--- src/rtl/fetch_stage.sv ---
`default_nettype none
// ============================================================================
// Module      : fetch_stage
// Description : PC register, next-PC resolution from execute-stage branch/jump
//               outcome, and the IF/ID pipeline register feeding decode.
// Revision    : 1.0 - initial release
// ============================================================================
module fetch_stage #(
    parameter int unsigned           DATA_WIDTH = 32,
    parameter logic [DATA_WIDTH-1:0] RESET_PC   = 32'h0000_0000,
    parameter logic [DATA_WIDTH-1:0] NOP_INSTR  = 32'h0000_0013
) (
    input  logic                  clk,
    input  logic                  rst,
    output logic [DATA_WIDTH-1:0] imem_addr,
    input  logic [DATA_WIDTH-1:0] imem_rdata,
    input  logic                  stall_f,
    input  logic                  stall_d,
    input  logic                  flush_d,
    input  logic                  jump_e,
    input  logic                  jret_e,
    input  logic                  beq_e,
    input  logic                  bne_e,
    input  logic                  zero_e,
    input  logic [DATA_WIDTH-1:0] pc_target_e,
    input  logic [DATA_WIDTH-1:0] alu_result_e,
    output logic [DATA_WIDTH-1:0] instr_d,
    output logic [DATA_WIDTH-1:0] pc_d,
    output logic [DATA_WIDTH-1:0] pc_plus4_d,
    output logic                  valid_d,
    output logic                  redirect_e,
    output logic                  misalign_err
);

    localparam logic [0:0]            c_BOOT    = 1'b0;
    localparam logic [0:0]            c_RUN     = 1'b1;
    localparam logic [DATA_WIDTH-1:0] c_FOUR    = DATA_WIDTH'(4);
    localparam logic [DATA_WIDTH-1:0] c_LSB_CLR = ~DATA_WIDTH'(1);
    localparam logic [DATA_WIDTH-1:0] c_WRD_CLR = ~DATA_WIDTH'(3);

    logic [0:0]            r_state;
    logic [0:0]            w_state_next;
    logic [DATA_WIDTH-1:0] r_pc_f;
    logic [DATA_WIDTH-1:0] r_instr_d;
    logic [DATA_WIDTH-1:0] r_pc_d;
    logic [DATA_WIDTH-1:0] r_pc_plus4_d;
    logic                  r_valid_d;
    logic                  r_misalign;

    logic                  w_taken;
    logic                  w_redirect;
    logic [DATA_WIDTH-1:0] w_target;
    logic [DATA_WIDTH-1:0] w_pc_plus4;
    logic                  w_run;

    assign w_run      = (r_state == c_RUN);
    assign w_taken    = jump_e | (beq_e & zero_e) | (bne_e & ~zero_e);
    assign w_redirect = w_run & ~rst & (jret_e | w_taken);
    // JALR clears bit 0 of rs1+imm; the PC itself is always forced word-aligned
    assign w_target   = jret_e ? (alu_result_e & c_LSB_CLR) : pc_target_e;
    assign w_pc_plus4 = r_pc_f + c_FOUR;

    always_ff @(posedge clk) begin
        if (rst) begin
            r_state <= c_BOOT;
        end else begin
            r_state <= w_state_next;
        end
    end

    always_comb begin
        w_state_next = r_state;
        case (r_state)
            c_BOOT:  w_state_next = c_RUN;
            c_RUN:   w_state_next = c_RUN;
            default: w_state_next = c_BOOT;
        endcase
    end

    always_ff @(posedge clk) begin
        if (rst) begin
            r_pc_f <= RESET_PC;
        end else if (!w_run) begin
            r_pc_f <= RESET_PC;
        end else if (w_redirect) begin
            r_pc_f <= w_target & c_WRD_CLR;
        end else if (!stall_f) begin
            r_pc_f <= w_pc_plus4;
        end
    end

    // Bubbles keep pc_d/pc_plus4_d so the link value of the last real op survives
    always_ff @(posedge clk) begin
        if (rst) begin
            r_instr_d    <= NOP_INSTR;
            r_pc_d       <= '0;
            r_pc_plus4_d <= '0;
            r_valid_d    <= 1'b0;
        end else if (!w_run || w_redirect || flush_d) begin
            r_instr_d    <= NOP_INSTR;
            r_valid_d    <= 1'b0;
        end else if (!stall_d) begin
            r_instr_d    <= imem_rdata;
            r_pc_d       <= r_pc_f;
            r_pc_plus4_d <= w_pc_plus4;
            r_valid_d    <= 1'b1;
        end
    end

    always_ff @(posedge clk) begin
        if (rst) begin
            r_misalign <= 1'b0;
        end else if (w_redirect && (w_target[1:0] != 2'b00)) begin
            r_misalign <= 1'b1;
        end
    end

    assign imem_addr    = r_pc_f;
    assign instr_d      = r_instr_d;
    assign pc_d         = r_pc_d;
    assign pc_plus4_d   = r_pc_plus4_d;
    assign valid_d      = r_valid_d;
    assign redirect_e   = w_redirect;
    assign misalign_err = r_misalign;

endmodule
`default_nettype wire

--- config.mk ---
export PLATFORM = asap7
export DESIGN_NAME = fetch_stage
export DESIGN_NICKNAME = d
export VERILOG_FILES = /design/src/rtl/fetch_stage.sv
export SDC_FILE = /design/constraint.sdc
export NUM_CORES = 1
export LEC_CHECK = 0
export BUFFER_PORTS_ARGS = -buffer_cell BUFx2_ASAP7_75t_R
export CAP_MARGIN = 5
export CELL_PAD_IN_SITES_DETAIL_PLACEMENT = 0
export CELL_PAD_IN_SITES_GLOBAL_PLACEMENT = 1
export CORE_MARGIN = 1
export CORE_UTILIZATION = 43
export CORNER = BC
export CTS_BUF_LIST = BUFx16f_ASAP7_75t_R
export DETAILED_ROUTE_END_ITERATION = 16
export PLACE_DENSITY_LB_ADDON = 0.1
export SLEW_MARGIN = 20
export SYNTH_ARGS = -nofsm -noshare
export SYNTH_HDL_FRONTEND = slang
export SYNTH_SLANG_ARGS = --single-unit
export TNS_END_PERCENT = 1
--- constraint.sdc ---
# times in ps, capacitances in fF
create_clock -name clk -period 495 [get_ports clk]
set_input_delay 74.25 -clock clk [delete_from_list [all_inputs] [get_ports clk]]
set_output_delay 74.25 -clock clk [all_outputs]
set_load 0.5 [all_outputs]
# Word level (Yosys, flattened, before mapping)
# Cells that the tools add are included.
[totals] reg_bits=131 latch_bits=0 mem_bits_rw=0 rom_bits=0 output_inout_bits=131 word_cells=35 memories=0
[classes] addsub=1 mul=0 n_div=0 order_cmp=0 eq_ne=1 n_shift=0 muxes=4 bitwise_logic=12 n_reduce_logical=9
[op_table] cell="$mux 32" count=3
[op_table] cell="$add 32x3->32 const B" count=1
[op_table] cell="$not 1->1" count=5
[op_table] cell="$and 1x1->1" count=4
[op_table] cell="$reduce_or 2->1" count=2
[op_table] cell="$or 1x1->1" count=3
[op_table] cell="$reduce_or 3->1" count=1
[op_table] cell="$logic_or 1x1->1" count=2
[op_table] cell="$ne 2x1->1 const B" count=1
[op_table] cell="$reduce_and 2->1" count=1
[op_table] cell="$reduce_bool 2->1" count=1
[op_table] cell="$logic_and 1x1->1" count=1
[op_table] cell="$logic_not 1->1" count=1
[op_table] cell="$mux 1" count=1

# Depth between registers and ports, before layout
# Gate-level depths: netlist (run 1).
[logic_depth] word_depth=9 ltp_mapped=8 depth_no_buf=6

# Worst setup path before layout (run 1)
# Ideal clock, no wire load.
[synth_timing] path_kind="input to output" start="input jret_e" end="output redirect_e" t_arrival_ps=192.3 required_time_ps=420.8 slack_ps=228.5 stages=6 n_path_buf=2 cell_sequence="OR2x2 -> AO211x2 -> BUFx2 -> NAND2x1 -> INVx1 -> BUFx2"
[synth_via] elab_chain_len=2
[synth_rtl] element="from (decl)" line_no="21" rtl="input logic jret_e,"
[synth_rtl] element="$or 1x1->1" line_no="58" rtl="assign w_redirect = w_run & ~rst & (jret_e | w_taken);"
[synth_rtl] element="$and 1x1->1" line_no="58"
[synth_rtl] element="to (decl)" line_no="31" rtl="output logic redirect_e,"
# Every way passes these cells.

# Final worst setup path (run 1)
# Same ends and word-level chain as after synthesis.

==> flow_metrics.py, run 1 <==
metrics = {
    "critical_path": {
        "crit_buf_inv": 3,
        "crit_path_max_incr_delay_ps": 47,
        "critPathSlowestCell": "INVx1",
        "cp_max_fo": 33,
        "required_ps": 421,
        "worstSetupPathType": "input pin to primary output",
        "path_cells": "BUFx2 > OR2x2 > AO211x2 > NAND2x1 > INVx1 > BUFx2",
        "r2r_start": "imem_addr[2]$_SDFFE_PP0P_",
        "cp_data_arrival_time_ps": 300,
        "cpMostUsedCell": "BUFx2",
        "endpoint_kind": "primary output",
        "startpoint_type": "input pin",
        "worst_path_dominant_cell_family": "buffers and inverters",
        "cp-startpoint": "jret_e",
    },
    "sta": {
        "fin_skew_ps": 4.615,
        "setup_viol": 0,
        "fmax_mhz": 2670,
        "drv_slew": 0,
        "fin_crit_ps": 374.6,
        "timing.setup.tns_ps": 0,
        "rsz0062_at_grt": "false",
        "tightest_slew_ps": 173.7,
        "period_share": 0.7567,
        "max_slew_margin": 0.4571,
        "hold_viol_final": 0,
    },
    "die": {
        "io_pins": 237,
        "fp.dieW_um": 16.88,
        "die_h_um": 16.88,
        "core_area_um2": 216.5,
        "start_util": 0.4399,
        "rows": 54,
        "fp.dieArea_um2": 285.0,
    },
    "final_layout": {
        "n_antenna_cell": 0,
        "fin_area_um2": 118.8,
        "final_nets": 1088,
        "syn2layout_area_growth_pct": 24.77,
        "final_cells": 1103,
        "drive_above_1_share": 0.5025,
        "n_fill_cell": 1266,
    },
    "power": {
        "p_leak_nw": 81.24,
        "ir_worst_vdd_v": 0.004296,
        "power.density_mw_per_mm2": 9606,
    },
    "cts": {
        "cts.sinks": 125,
        "clock_path_buffers": 2,
        "cts_setup_buffers": 0,
        "worstSkewPairLatency_ps": 47,
        "clock-root-buffer": "BUFx16f",
        "path_clk_slew_ps": 9,
        "cts_tree": "done",
        "cts_buffers": 17,
        "htreeDepth": 4,
        "ctsHoldBuffers": 0,
        "post_cts_resize_count": 0,
    },
    "route": {
        "routed-via-count": 7567,
        "postRouteAntennaNets": 0,
        "dr.pass1.iters": 4,
        "route.final.wire_length_um": 2383,
        "routedWlPerCell_um": 2.160,
        "drt_iter0_drc": 186,
        "drc": 0,
        "via_per_inst": 6.860,
    },
    "placement": {
        "place_congestion": 0.5593,
        "place_area_um2": 111.0,
        "hpwl_um": 1775,
        "dp_cells": 1071,
        "port_buffers": 229,
    },
    "logic_synthesis": {
        "syn_avg_cell_area_um2": 0.1209,
        "synth_warnings": 1,
        "synth.distinct_cells": 33,
        "syn_area_um2": 95.25,
        "async_flop_share": 0,
        "synth_ff_type": "DFFHQNx1",
        "synth-seq-cells": 125,
        "synth_cells": 788,
        "ys_seq_area_frac": 0.3827,
    },
    "hold_path": {
        "min_from": "instr_d[4]$_SDFFE_PP1N_",
        "hp-class": "flop to flop",
    },
    "global_route": {
        "grt_max_degree": 47,
        "grt-ovfl-total": 0,
        "grt_pass1_wl_um": 3660,
        "grt_pass1_vias": 7020,
        "track_usage": 0.1013,
    },
    "status": {
        "outcome": "completed",
    },
    "run": {
        "drv_cap": 0,
    },
}
==> sequential cells by signal (all words and copies together) (netlist names) <==
| register | cells |
|---|---|
| instr_d | 32 |
| imem_addr | 30 |
| pc_d | 30 |
| pc_plus4_d | 30 |
| misalign_err | 1 |
| r_state | 1 |
| valid_d | 1 |
==> synth_stat cells, types with 5 or more instances <==
cell | instances | area, µm²
OA211x2 | 94 | 10.96
AO221x1 | 7 | 1.021
DFFHQNx1 | 125 | 36.45
AO22x1 | 6 | 0.7873
OR4x1 | 10 | 1.021
INVx1 | 133 | 5.817
AND3x1 | 14 | 1.225
BUFx2 | 63 | 4.593
AND2x2 | 40 | 3.499
AO21x1 | 58 | 5.074
NAND2x1 | 48 | 4.199
OR2x2 | 45 | 3.937
NOR2x1 | 20 | 1.750
OR3x1 | 22 | 1.925
OAI21x1 | 11 | 1.283
XNOR2x2 | 13 | 2.085
AOI21x1 | 12 | 1.400
OR5x1 | 5 | 0.5832
OA21x2 | 32 | 3.266
==> final timing paths <==
check	depth (start not counted)	slack [ps]	to
worst max register to register	5	216	pc_plus4_d[31]$_SDFFE_PP0P_
worst max-delay path	6	120	redirect_e
worst min-delay path	2	45	instr_d[4]$_SDFFE_PP1N_
worst min register to register	2	45	instr_d[4]$_SDFFE_PP1N_
==> tightest hold or removal path, delay by kind of cell, from the launching register on <==
family | cells | cell delay [ps]
flip-flops | 1 | 36
AO/OA/AOI/OAI | 1 | 15
AND/OR/NAND/NOR | 1 | 5
==> logic make-up after synthesis <==
logic type             Yosys count  synth area share
AO/OA/AOI/OAI                  234            0.2757
XOR/XNOR                        14           0.02357
buffers and inverters          200            0.1148
flip-flops                     125            0.3827
other                            1         0.0004592
AND/OR/NAND/NOR                214            0.2028
==> per-stage QoR <==
step | setup WS (ps) | total power [mW] | util | hold slack (ps)
floorplan | 228.5 | 0.5005 | - | 43.33
global placement | 119.8 | 0.5364 | 0.5118 | 44.53
detailed placement | 120.9 | 0.5370 | 0.5127 | 44.58
CTS | 120.9 | 1.146 | 0.5489 | 45.04
global route | 107.6 | 1.165 | 0.5489 | 46.80
finish | 120.4 | 1.142 | 0.5489 | 44.87
==> power by group <==
part | switching [mW] | internal, mW
combinational | 0.0529 | 0.0655
sequential | 0.00950 | 0.399
clock | 0.202 | 0.413
total | 0.264 | 0.877
==> per-layer routing <==
layer / vias up / global-route usage / routed length (µm)
M1: 3014 / - / -
M2: 3934 / 0.2426 / 1006
M3: 471 / 0.1645 / 952
M4: 148 / 0.05175 / 267
M5: 0 / 0.04616 / 156
M6: 0 / 0 / 0
M7: - / 0 / 0
==> placed cells by master, fill, tap and decap left out, drive strengths merged <==
master and instances:
TIELO 6, AOI211 4, OR4 11, NOR3 2
OR3 23, OA211 94, AND3 14, OA31 3
AO32 4, OA21 32, AND4 4, OAI21 11
XOR2 1, OR2 45, AND5 2, AO22 6
INV 143, AND2 40, DFFHQN 125, XNOR2 13
AOI21 12, NOR2 20, AO21 58, AOI221 2
NAND2 48, BUF 259, OR5 5, AO211 1
AO221 7
==> cell type report <==
type / count / area [µm²] / share of cell area
repair buffers: 237 / 17.51 / 0.1473
inverters: 133 / 5.817 / 0.04895
flip-flops and latches: 125 / 36.45 / 0.3067
multi-input cells: 462 / 47.82 / 0.4024
well taps: 108 / 3.149 / 0.02650
tie cells: 6 / 0.2624 / 0.002208
clock inverters: 10 / 0.7727 / 0.006502
clock buffers: 22 / 7.057 / 0.05938
Power figures use the tool's default switching activity.
==> inputs of run 2 (changes only) <==
--- a/config.mk
+++ b/config.mk
@@ -10,7 +10,7 @@
 export CELL_PAD_IN_SITES_DETAIL_PLACEMENT = 0
 export CELL_PAD_IN_SITES_GLOBAL_PLACEMENT = 1
 export CORE_MARGIN = 1
-export CORE_UTILIZATION = 43
+export CORE_UTILIZATION = 36
 export CORNER = BC
 export CTS_BUF_LIST = BUFx16f_ASAP7_75t_R
 export DETAILED_ROUTE_END_ITERATION = 16
==> constraint.sdc (replaced) <==
# times in ps, capacitances in fF
create_clock -name clk -period 327 [get_ports clk]
set_input_delay 49.05 -clock clk [delete_from_list [all_inputs] [get_ports clk]]
set_output_delay 49.05 -clock clk [all_outputs]
set_load 0.5 [all_outputs]
==> run 2 against run 1 <==
Effect of this change: die area is 17% higher; clock skew barely moved; flip-flop and latch count stayed put; cell area up 1.3%; first-iteration DRC count rose by 18%; utilization is 8.2 points lower; sequential power rose by 51%; hold slack lost 23 ps.
==> flow_metrics.py, run 2 (synthesis results as in run 1) <==
metrics = {
    "cts": {
        "cts_tree": "done",
        "cts_setup_buffers": 0,
        "clock_path_buffers": 2,
        "clock-root-buffer": "BUFx16f",
        "htreeDepth": 4,
        "post_cts_resize_count": 0,
        "path_clk_slew_ps": 10,
        "ctsHoldBuffers": 0,
        "cts_buffers": 17,
        "cts.sinks": 125,
        "worstSkewPairLatency_ps": 46,
    },
    "global_route": {
        "track_usage": 0.08933,
        "grt_pass1_vias": 6886,
        "grt_max_degree": 39,
        "grt-ovfl-total": 0,
        "grt_pass1_wl_um": 3801,
    },
    "route": {
        "dr_wl_m4_um": 203,
        "postRouteAntennaNets": 0,
        "drt_iter0_drc": 220,
        "drc": 0,
        "m3_length_um": 1039,
        "routedLengthm2_um": 1154,
        "route.final.wire_length_um": 2507,
        "routed-via-count": 7533,
        "dr.pass1.iters": 4,
        "routedWlPerCell_um": 2.228,
        "via_per_inst": 6.696,
    },
    "sta": {
        "max_slew_margin": 0.7140,
        "tightest_slew_ps": 91.52,
        "period_share": 0.8395,
        "drv_slew": 0,
        "fin_crit_ps": 274.5,
        "fmax_mhz": 3643,
        "setup_viol": 0,
        "hold_viol_final": 0,
        "fin_skew_ps": 4.659,
        "timing.setup.tns_ps": 0,
        "rsz0062_at_grt": "false",
    },
    "critical_path": {
        "worst_path_dominant_cell_family": "simple AND/OR/NAND/NOR gates",
        "r2r_start": "imem_addr[3]$_SDFFE_PP0P_",
        "reg2reg_depth": 5,
        "worstSetupPathType": "flop to flop",
        "crit_buf_inv": 0,
        "rrSetupSlack_ps": 52,
        "cp-startpoint": "imem_addr[3]$_SDFFE_PP0P_",
        "cp_data_arrival_time_ps": 314,
        "cp_max_fo": 10,
        "crit_path_max_incr_delay_ps": 59,
        "startpoint_type": "flop",
        "required_ps": 367,
        "r2r_end": "pc_plus4_d[31]$_SDFFE_PP0P_",
        "endpoint_kind": "flop",
        "cpMostUsedCell": "OR4x1",
        "path_cells": "OR5x1 > OR4x1 > OR4x1 > OA211x2 > OR3x2",
        "critPathSlowestCell": "OR5x1",
        "path_depth": 5,
    },
    "hold_path": {
        "min_from": "imem_rdata[4]",
        "hold_path_depth": 4,
        "holdPathEnd": "instr_d[4]$_SDFFE_PP1N_",
        "hp-class": "input pin to flop",
    },
    "die": {
        "die_h_um": 18.27,
        "rows": 59,
        "fp.dieW_um": 18.27,
        "start_util": 0.3691,
        "core_area_um2": 258.1,
        "fp.dieArea_um2": 333.6,
        "io_pins": 237,
    },
    "placement": {
        "place_area_um2": 112.4,
        "hpwl_um": 1908,
        "place_congestion": 0.5404,
        "port_buffers": 229,
        "dp_cells": 1093,
    },
    "status": {
        "outcome": "completed",
    },
    "final_layout": {
        "final_common_cell": "BUFx2",
        "final_cells": 1125,
        "syn2layout_area_growth_pct": 26.45,
        "fin_area_um2": 120.4,
        "drive_above_1_share": 0.5074,
        "final_nets": 1100,
        "n_antenna_cell": 0,
        "final_cell_mix": "229 x BUFx2, 134 x INVx1, 125 x DFFHQNx1, 94 x OA211x2, 58 x AO21x1",
        "largest_register_ffs": 32,
    },
    "run": {
        "drv_cap": 0,
    },
    "power": {
        "p_leak_nw": 82.32,
        "ir_worst_vdd_v": 0.007271,
        "power.density_mw_per_mm2": 14390,
    },
}
run 2: changes by cell type in the layout (fill, tap and decap cells not counted), sizes merged:
| cell | before | now |
|---|---|---|
| CKINVDC | 0 | 1 |
| BUF | 259 | 271 |
| INV | 143 | 142 |
run 2: through the flow:
step	hold WS, ps	worst slack, ps	utilization	power (mW)
6_report	22.22	52.48	0.4667	1.733
5_1_grt	21.82	47.76	0.4667	1.772
4_1_cts	21.28	56.87	0.4667	1.744
3_5_place_dp	45.03	58.09	0.4356	0.8185
3_3_place_gp	44.28	57.94	0.4356	0.8179
2_1_floorplan	43.33	91.03	-	0.7575
run 2: area by class of cell:
class	instances	area, µm²
Clock buffer	22	7.057
Clock inverter	10	0.9769
Fill cell	1445	137.6
Inverter	133	5.817
Multi-Input combinational cell	462	47.82
Sequential cell	125	36.45
Tap cell	118	3.441
Tie cell	6	0.2624
Timing Repair Buffer	249	18.62
run 2: worst min-delay path, stage by stage:
cell     delay (ps)
BUFx2            11
NOR2x1            6
AO21x1           10
NAND2x1           5
run 2: worst max path at each step:
| stage | end | slack (ps) |
|---|---|---|
| 2_1_floorplan | pc_plus4_d[31]$_SDFFE_PP0P_ | 91 |
| 3_3_place_gp | pc_plus4_d[31]$_SDFFE_PP0P_ | 58 |
| 3_5_place_dp | pc_plus4_d[31]$_SDFFE_PP0P_ | 58 |
| 4_1_cts | pc_plus4_d[31]$_SDFFE_PP0P_ | 57 |
| 5_1_grt | pc_plus4_d[31]$_SDFFE_PP0P_ | 48 |
| 6_report | pc_plus4_d[31]$_SDFFE_PP0P_ | 52 |
run 2: layer usage:
metal,track usage,share of wire,vias up
M1,-,-,3038
M2,0.2248,0.46,3915
M3,0.1525,0.41,446
M4,0.03400,0.081,134
M5,0.02987,0.043,0
M6,0,0,0
M7,0,0,-
run 2: power breakdown:
part | total, mW | internal, mW | switching [mW]
Clock | 0.931 | 0.626 | 0.306
Sequential | 0.617 | 0.603 | 0.0137
Combinational | 0.184 | 0.101 | 0.0828
==> inputs of run 3 (changes only) <==
==> constraint.sdc (replaced) <==
# times in ps, capacitances in fF
create_clock -name clk -period 230 [get_ports clk]
set_input_delay 34.5 -clock clk [delete_from_list [all_inputs] [get_ports clk]]
set_output_delay 34.5 -clock clk [all_outputs]
set_load 0.5 [all_outputs]
==> run 3 against run 2 <==
Effect of this change: wire length is 1.2% higher; die area stayed put; register-to-register slack worse by 41 ps; critical endpoint is now pc_plus4_d[15]$_SDFFE_PP0P_; cell area is 2.7% higher; clock power is 39% higher; clock skew is 1.1 ps higher; worst setup slack worse by 41 ps; flip-flop and latch count stayed put; largest cell class unchanged; hold slack worse by 12 ps; sequential share of layout area is 0.79 points lower.
==> flow_metrics.py, run 3 (synthesis results as in run 1) <==
metrics = {
    "power": {
        "power.density_mw_per_mm2": 19780,
        "ir_worst_vdd_v": 0.009950,
        "p_leak_nw": 87.62,
    },
    "final_layout": {
        "final_nets": 1135,
        "drive_above_1_share": 0.5255,
        "syn2layout_area_growth_pct": 29.83,
        "final_common_cell": "BUFx2",
        "fin_area_um2": 123.7,
        "final_cell_mix": "229 x BUFx2, 132 x INVx1, 125 x DFFHQNx1, 94 x OA211x2, 58 x AO21x1",
        "largest_register_ffs": 32,
        "n_antenna_cell": 0,
    },
    "critical_path": {
        "startpoint_type": "flop",
        "endpoint_kind": "flop",
        "crit_path_max_incr_delay_ps": 40,
        "path_cells": "OR5x1 > BUFx6f > OR4x1 > OR3x1 > AO21x1 > OA211x2",
        "worst_path_dominant_cell_family": "simple AND/OR/NAND/NOR gates",
        "cp_data_arrival_time_ps": 259,
        "crit_buf_inv": 1,
        "required_ps": 270,
        "critPathSlowestCell": "OR5x1",
        "cp_max_fo": 9,
        "worstSetupPathType": "flop to flop",
    },
    "hold_path": {
        "hp-class": "input pin to flop",
    },
    "global_route": {
        "grt-ovfl-total": 0,
        "grt_pass1_vias": 7111,
        "track_usage": 0.09031,
        "grt_max_degree": 54,
        "grt_pass1_wl_um": 3840,
    },
    "route": {
        "drc": 0,
        "drt_iter0_drc": 192,
        "via_per_inst": 6.790,
        "postRouteAntennaNets": 0,
        "routed-via-count": 7870,
        "routedWlPerCell_um": 2.188,
        "route.final.wire_length_um": 2536,
        "dr.pass1.iters": 4,
    },
    "placement": {
        "port_buffers": 229,
        "hpwl_um": 1939,
        "place_area_um2": 116.1,
        "place_congestion": 0.5455,
    },
    "sta": {
        "hold_viol_final": 0,
        "period_share": 0.9492,
        "fin_skew_ps": 5.766,
        "fmax_mhz": 4580,
        "drv_slew": 0,
        "rsz0062_at_grt": "false",
        "setup_viol": 0,
        "fin_crit_ps": 218.3,
        "tightest_slew_ps": 107.9,
        "max_slew_margin": 0.6627,
        "timing.setup.tns_ps": 0,
    },
    "cts": {
        "cts_tree": "done",
        "cts.sinks": 125,
        "htreeDepth": 4,
        "cts_buffers": 17,
        "cts_setup_buffers": 0,
        "clock_path_buffers": 2,
        "ctsHoldBuffers": 0,
        "post_cts_resize_count": 0,
        "worstSkewPairLatency_ps": 47,
        "clock-root-buffer": "BUFx16f",
        "path_clk_slew_ps": 9,
    },
    "run": {
        "drv_cap": 0,
    },
    "die": {
        "fp.dieW_um": 18.27,
        "fp.dieArea_um2": 333.6,
        "io_pins": 237,
        "start_util": 0.3691,
        "rows": 59,
        "die_h_um": 18.27,
        "core_area_um2": 258.1,
    },
    "status": {
        "outcome": "completed",
    },
}
## run 3: area by class of cell
type / instances / area [µm²]
clock buffer: 21 / 6.736
multi-input combinational: 462 / 47.82
sequential: 125 / 36.45
tie: 6 / 0.2624
clock inverter: 10 / 0.8602
tap: 118 / 3.441
fill: 1445 / 134.4
timing repair buffer: 284 / 22.26
inverter: 133 / 5.832
## run 3: where the power goes
group | total, mW | switching [mW] | internal (mW)
Clock | 1.29 | 0.438 | 0.855
Sequential | 0.870 | 0.0117 | 0.858
Combinational | 0.284 | 0.128 | 0.155
## run 3: routing by layer
metal | GRT usage | vias to the layer above | routed length, µm
M7 | 0 | - | 0
M6 | 0 | 0 | 0
M5 | 0.02975 | 0 | 110
M4 | 0.03792 | 132 | 237
M3 | 0.1485 | 462 | 1035
M2 | 0.2314 | 4169 | 1152
M1 | - | 3107 | -
## run 3: path summary, 6_finish.rpt
| check | startpoint | to | slack, ps | depth (start not counted) |
|---|---|---|---|---|
| setup / recovery | imem_addr[6]$_SDFFE_PP0P_ | pc_plus4_d[15]$_SDFFE_PP0P_ | 12 | 6 |
| hold / removal | imem_rdata[1] | instr_d[1]$_SDFFE_PP1N_ | 10 | 4 |
| setup reg to reg | imem_addr[6]$_SDFFE_PP0P_ | pc_plus4_d[15]$_SDFFE_PP0P_ | 12 | 6 |
| hold reg to reg | instr_d[0]$_SDFFE_PP1N_ | instr_d[0]$_SDFFE_PP1N_ | 45 | 2 |
## run 3: stage by stage
stage | std cells | hold WS [ps] | power [mW] | setup slack [ps] | utilization
floorplan | 793 | 43.33 | 1.077 | 1.514 | -
global placement | 1128 | 44.32 | 1.176 | 9.847 | 0.4497
detailed placement | 1128 | 44.29 | 1.177 | 8.389 | 0.4497
CTS | 1159 | 8.120 | 2.462 | 0.7974 | 0.4792
global route | 1159 | 8.499 | 2.502 | 5.870 | 0.4792
finish | 1159 | 9.929 | 2.446 | 11.68 | 0.4792
## run 3: worst min-delay path: stages
cell and delay, ps:
BUFx2 11, NOR2x1 5, AO21x1 10, NAND2x1 5
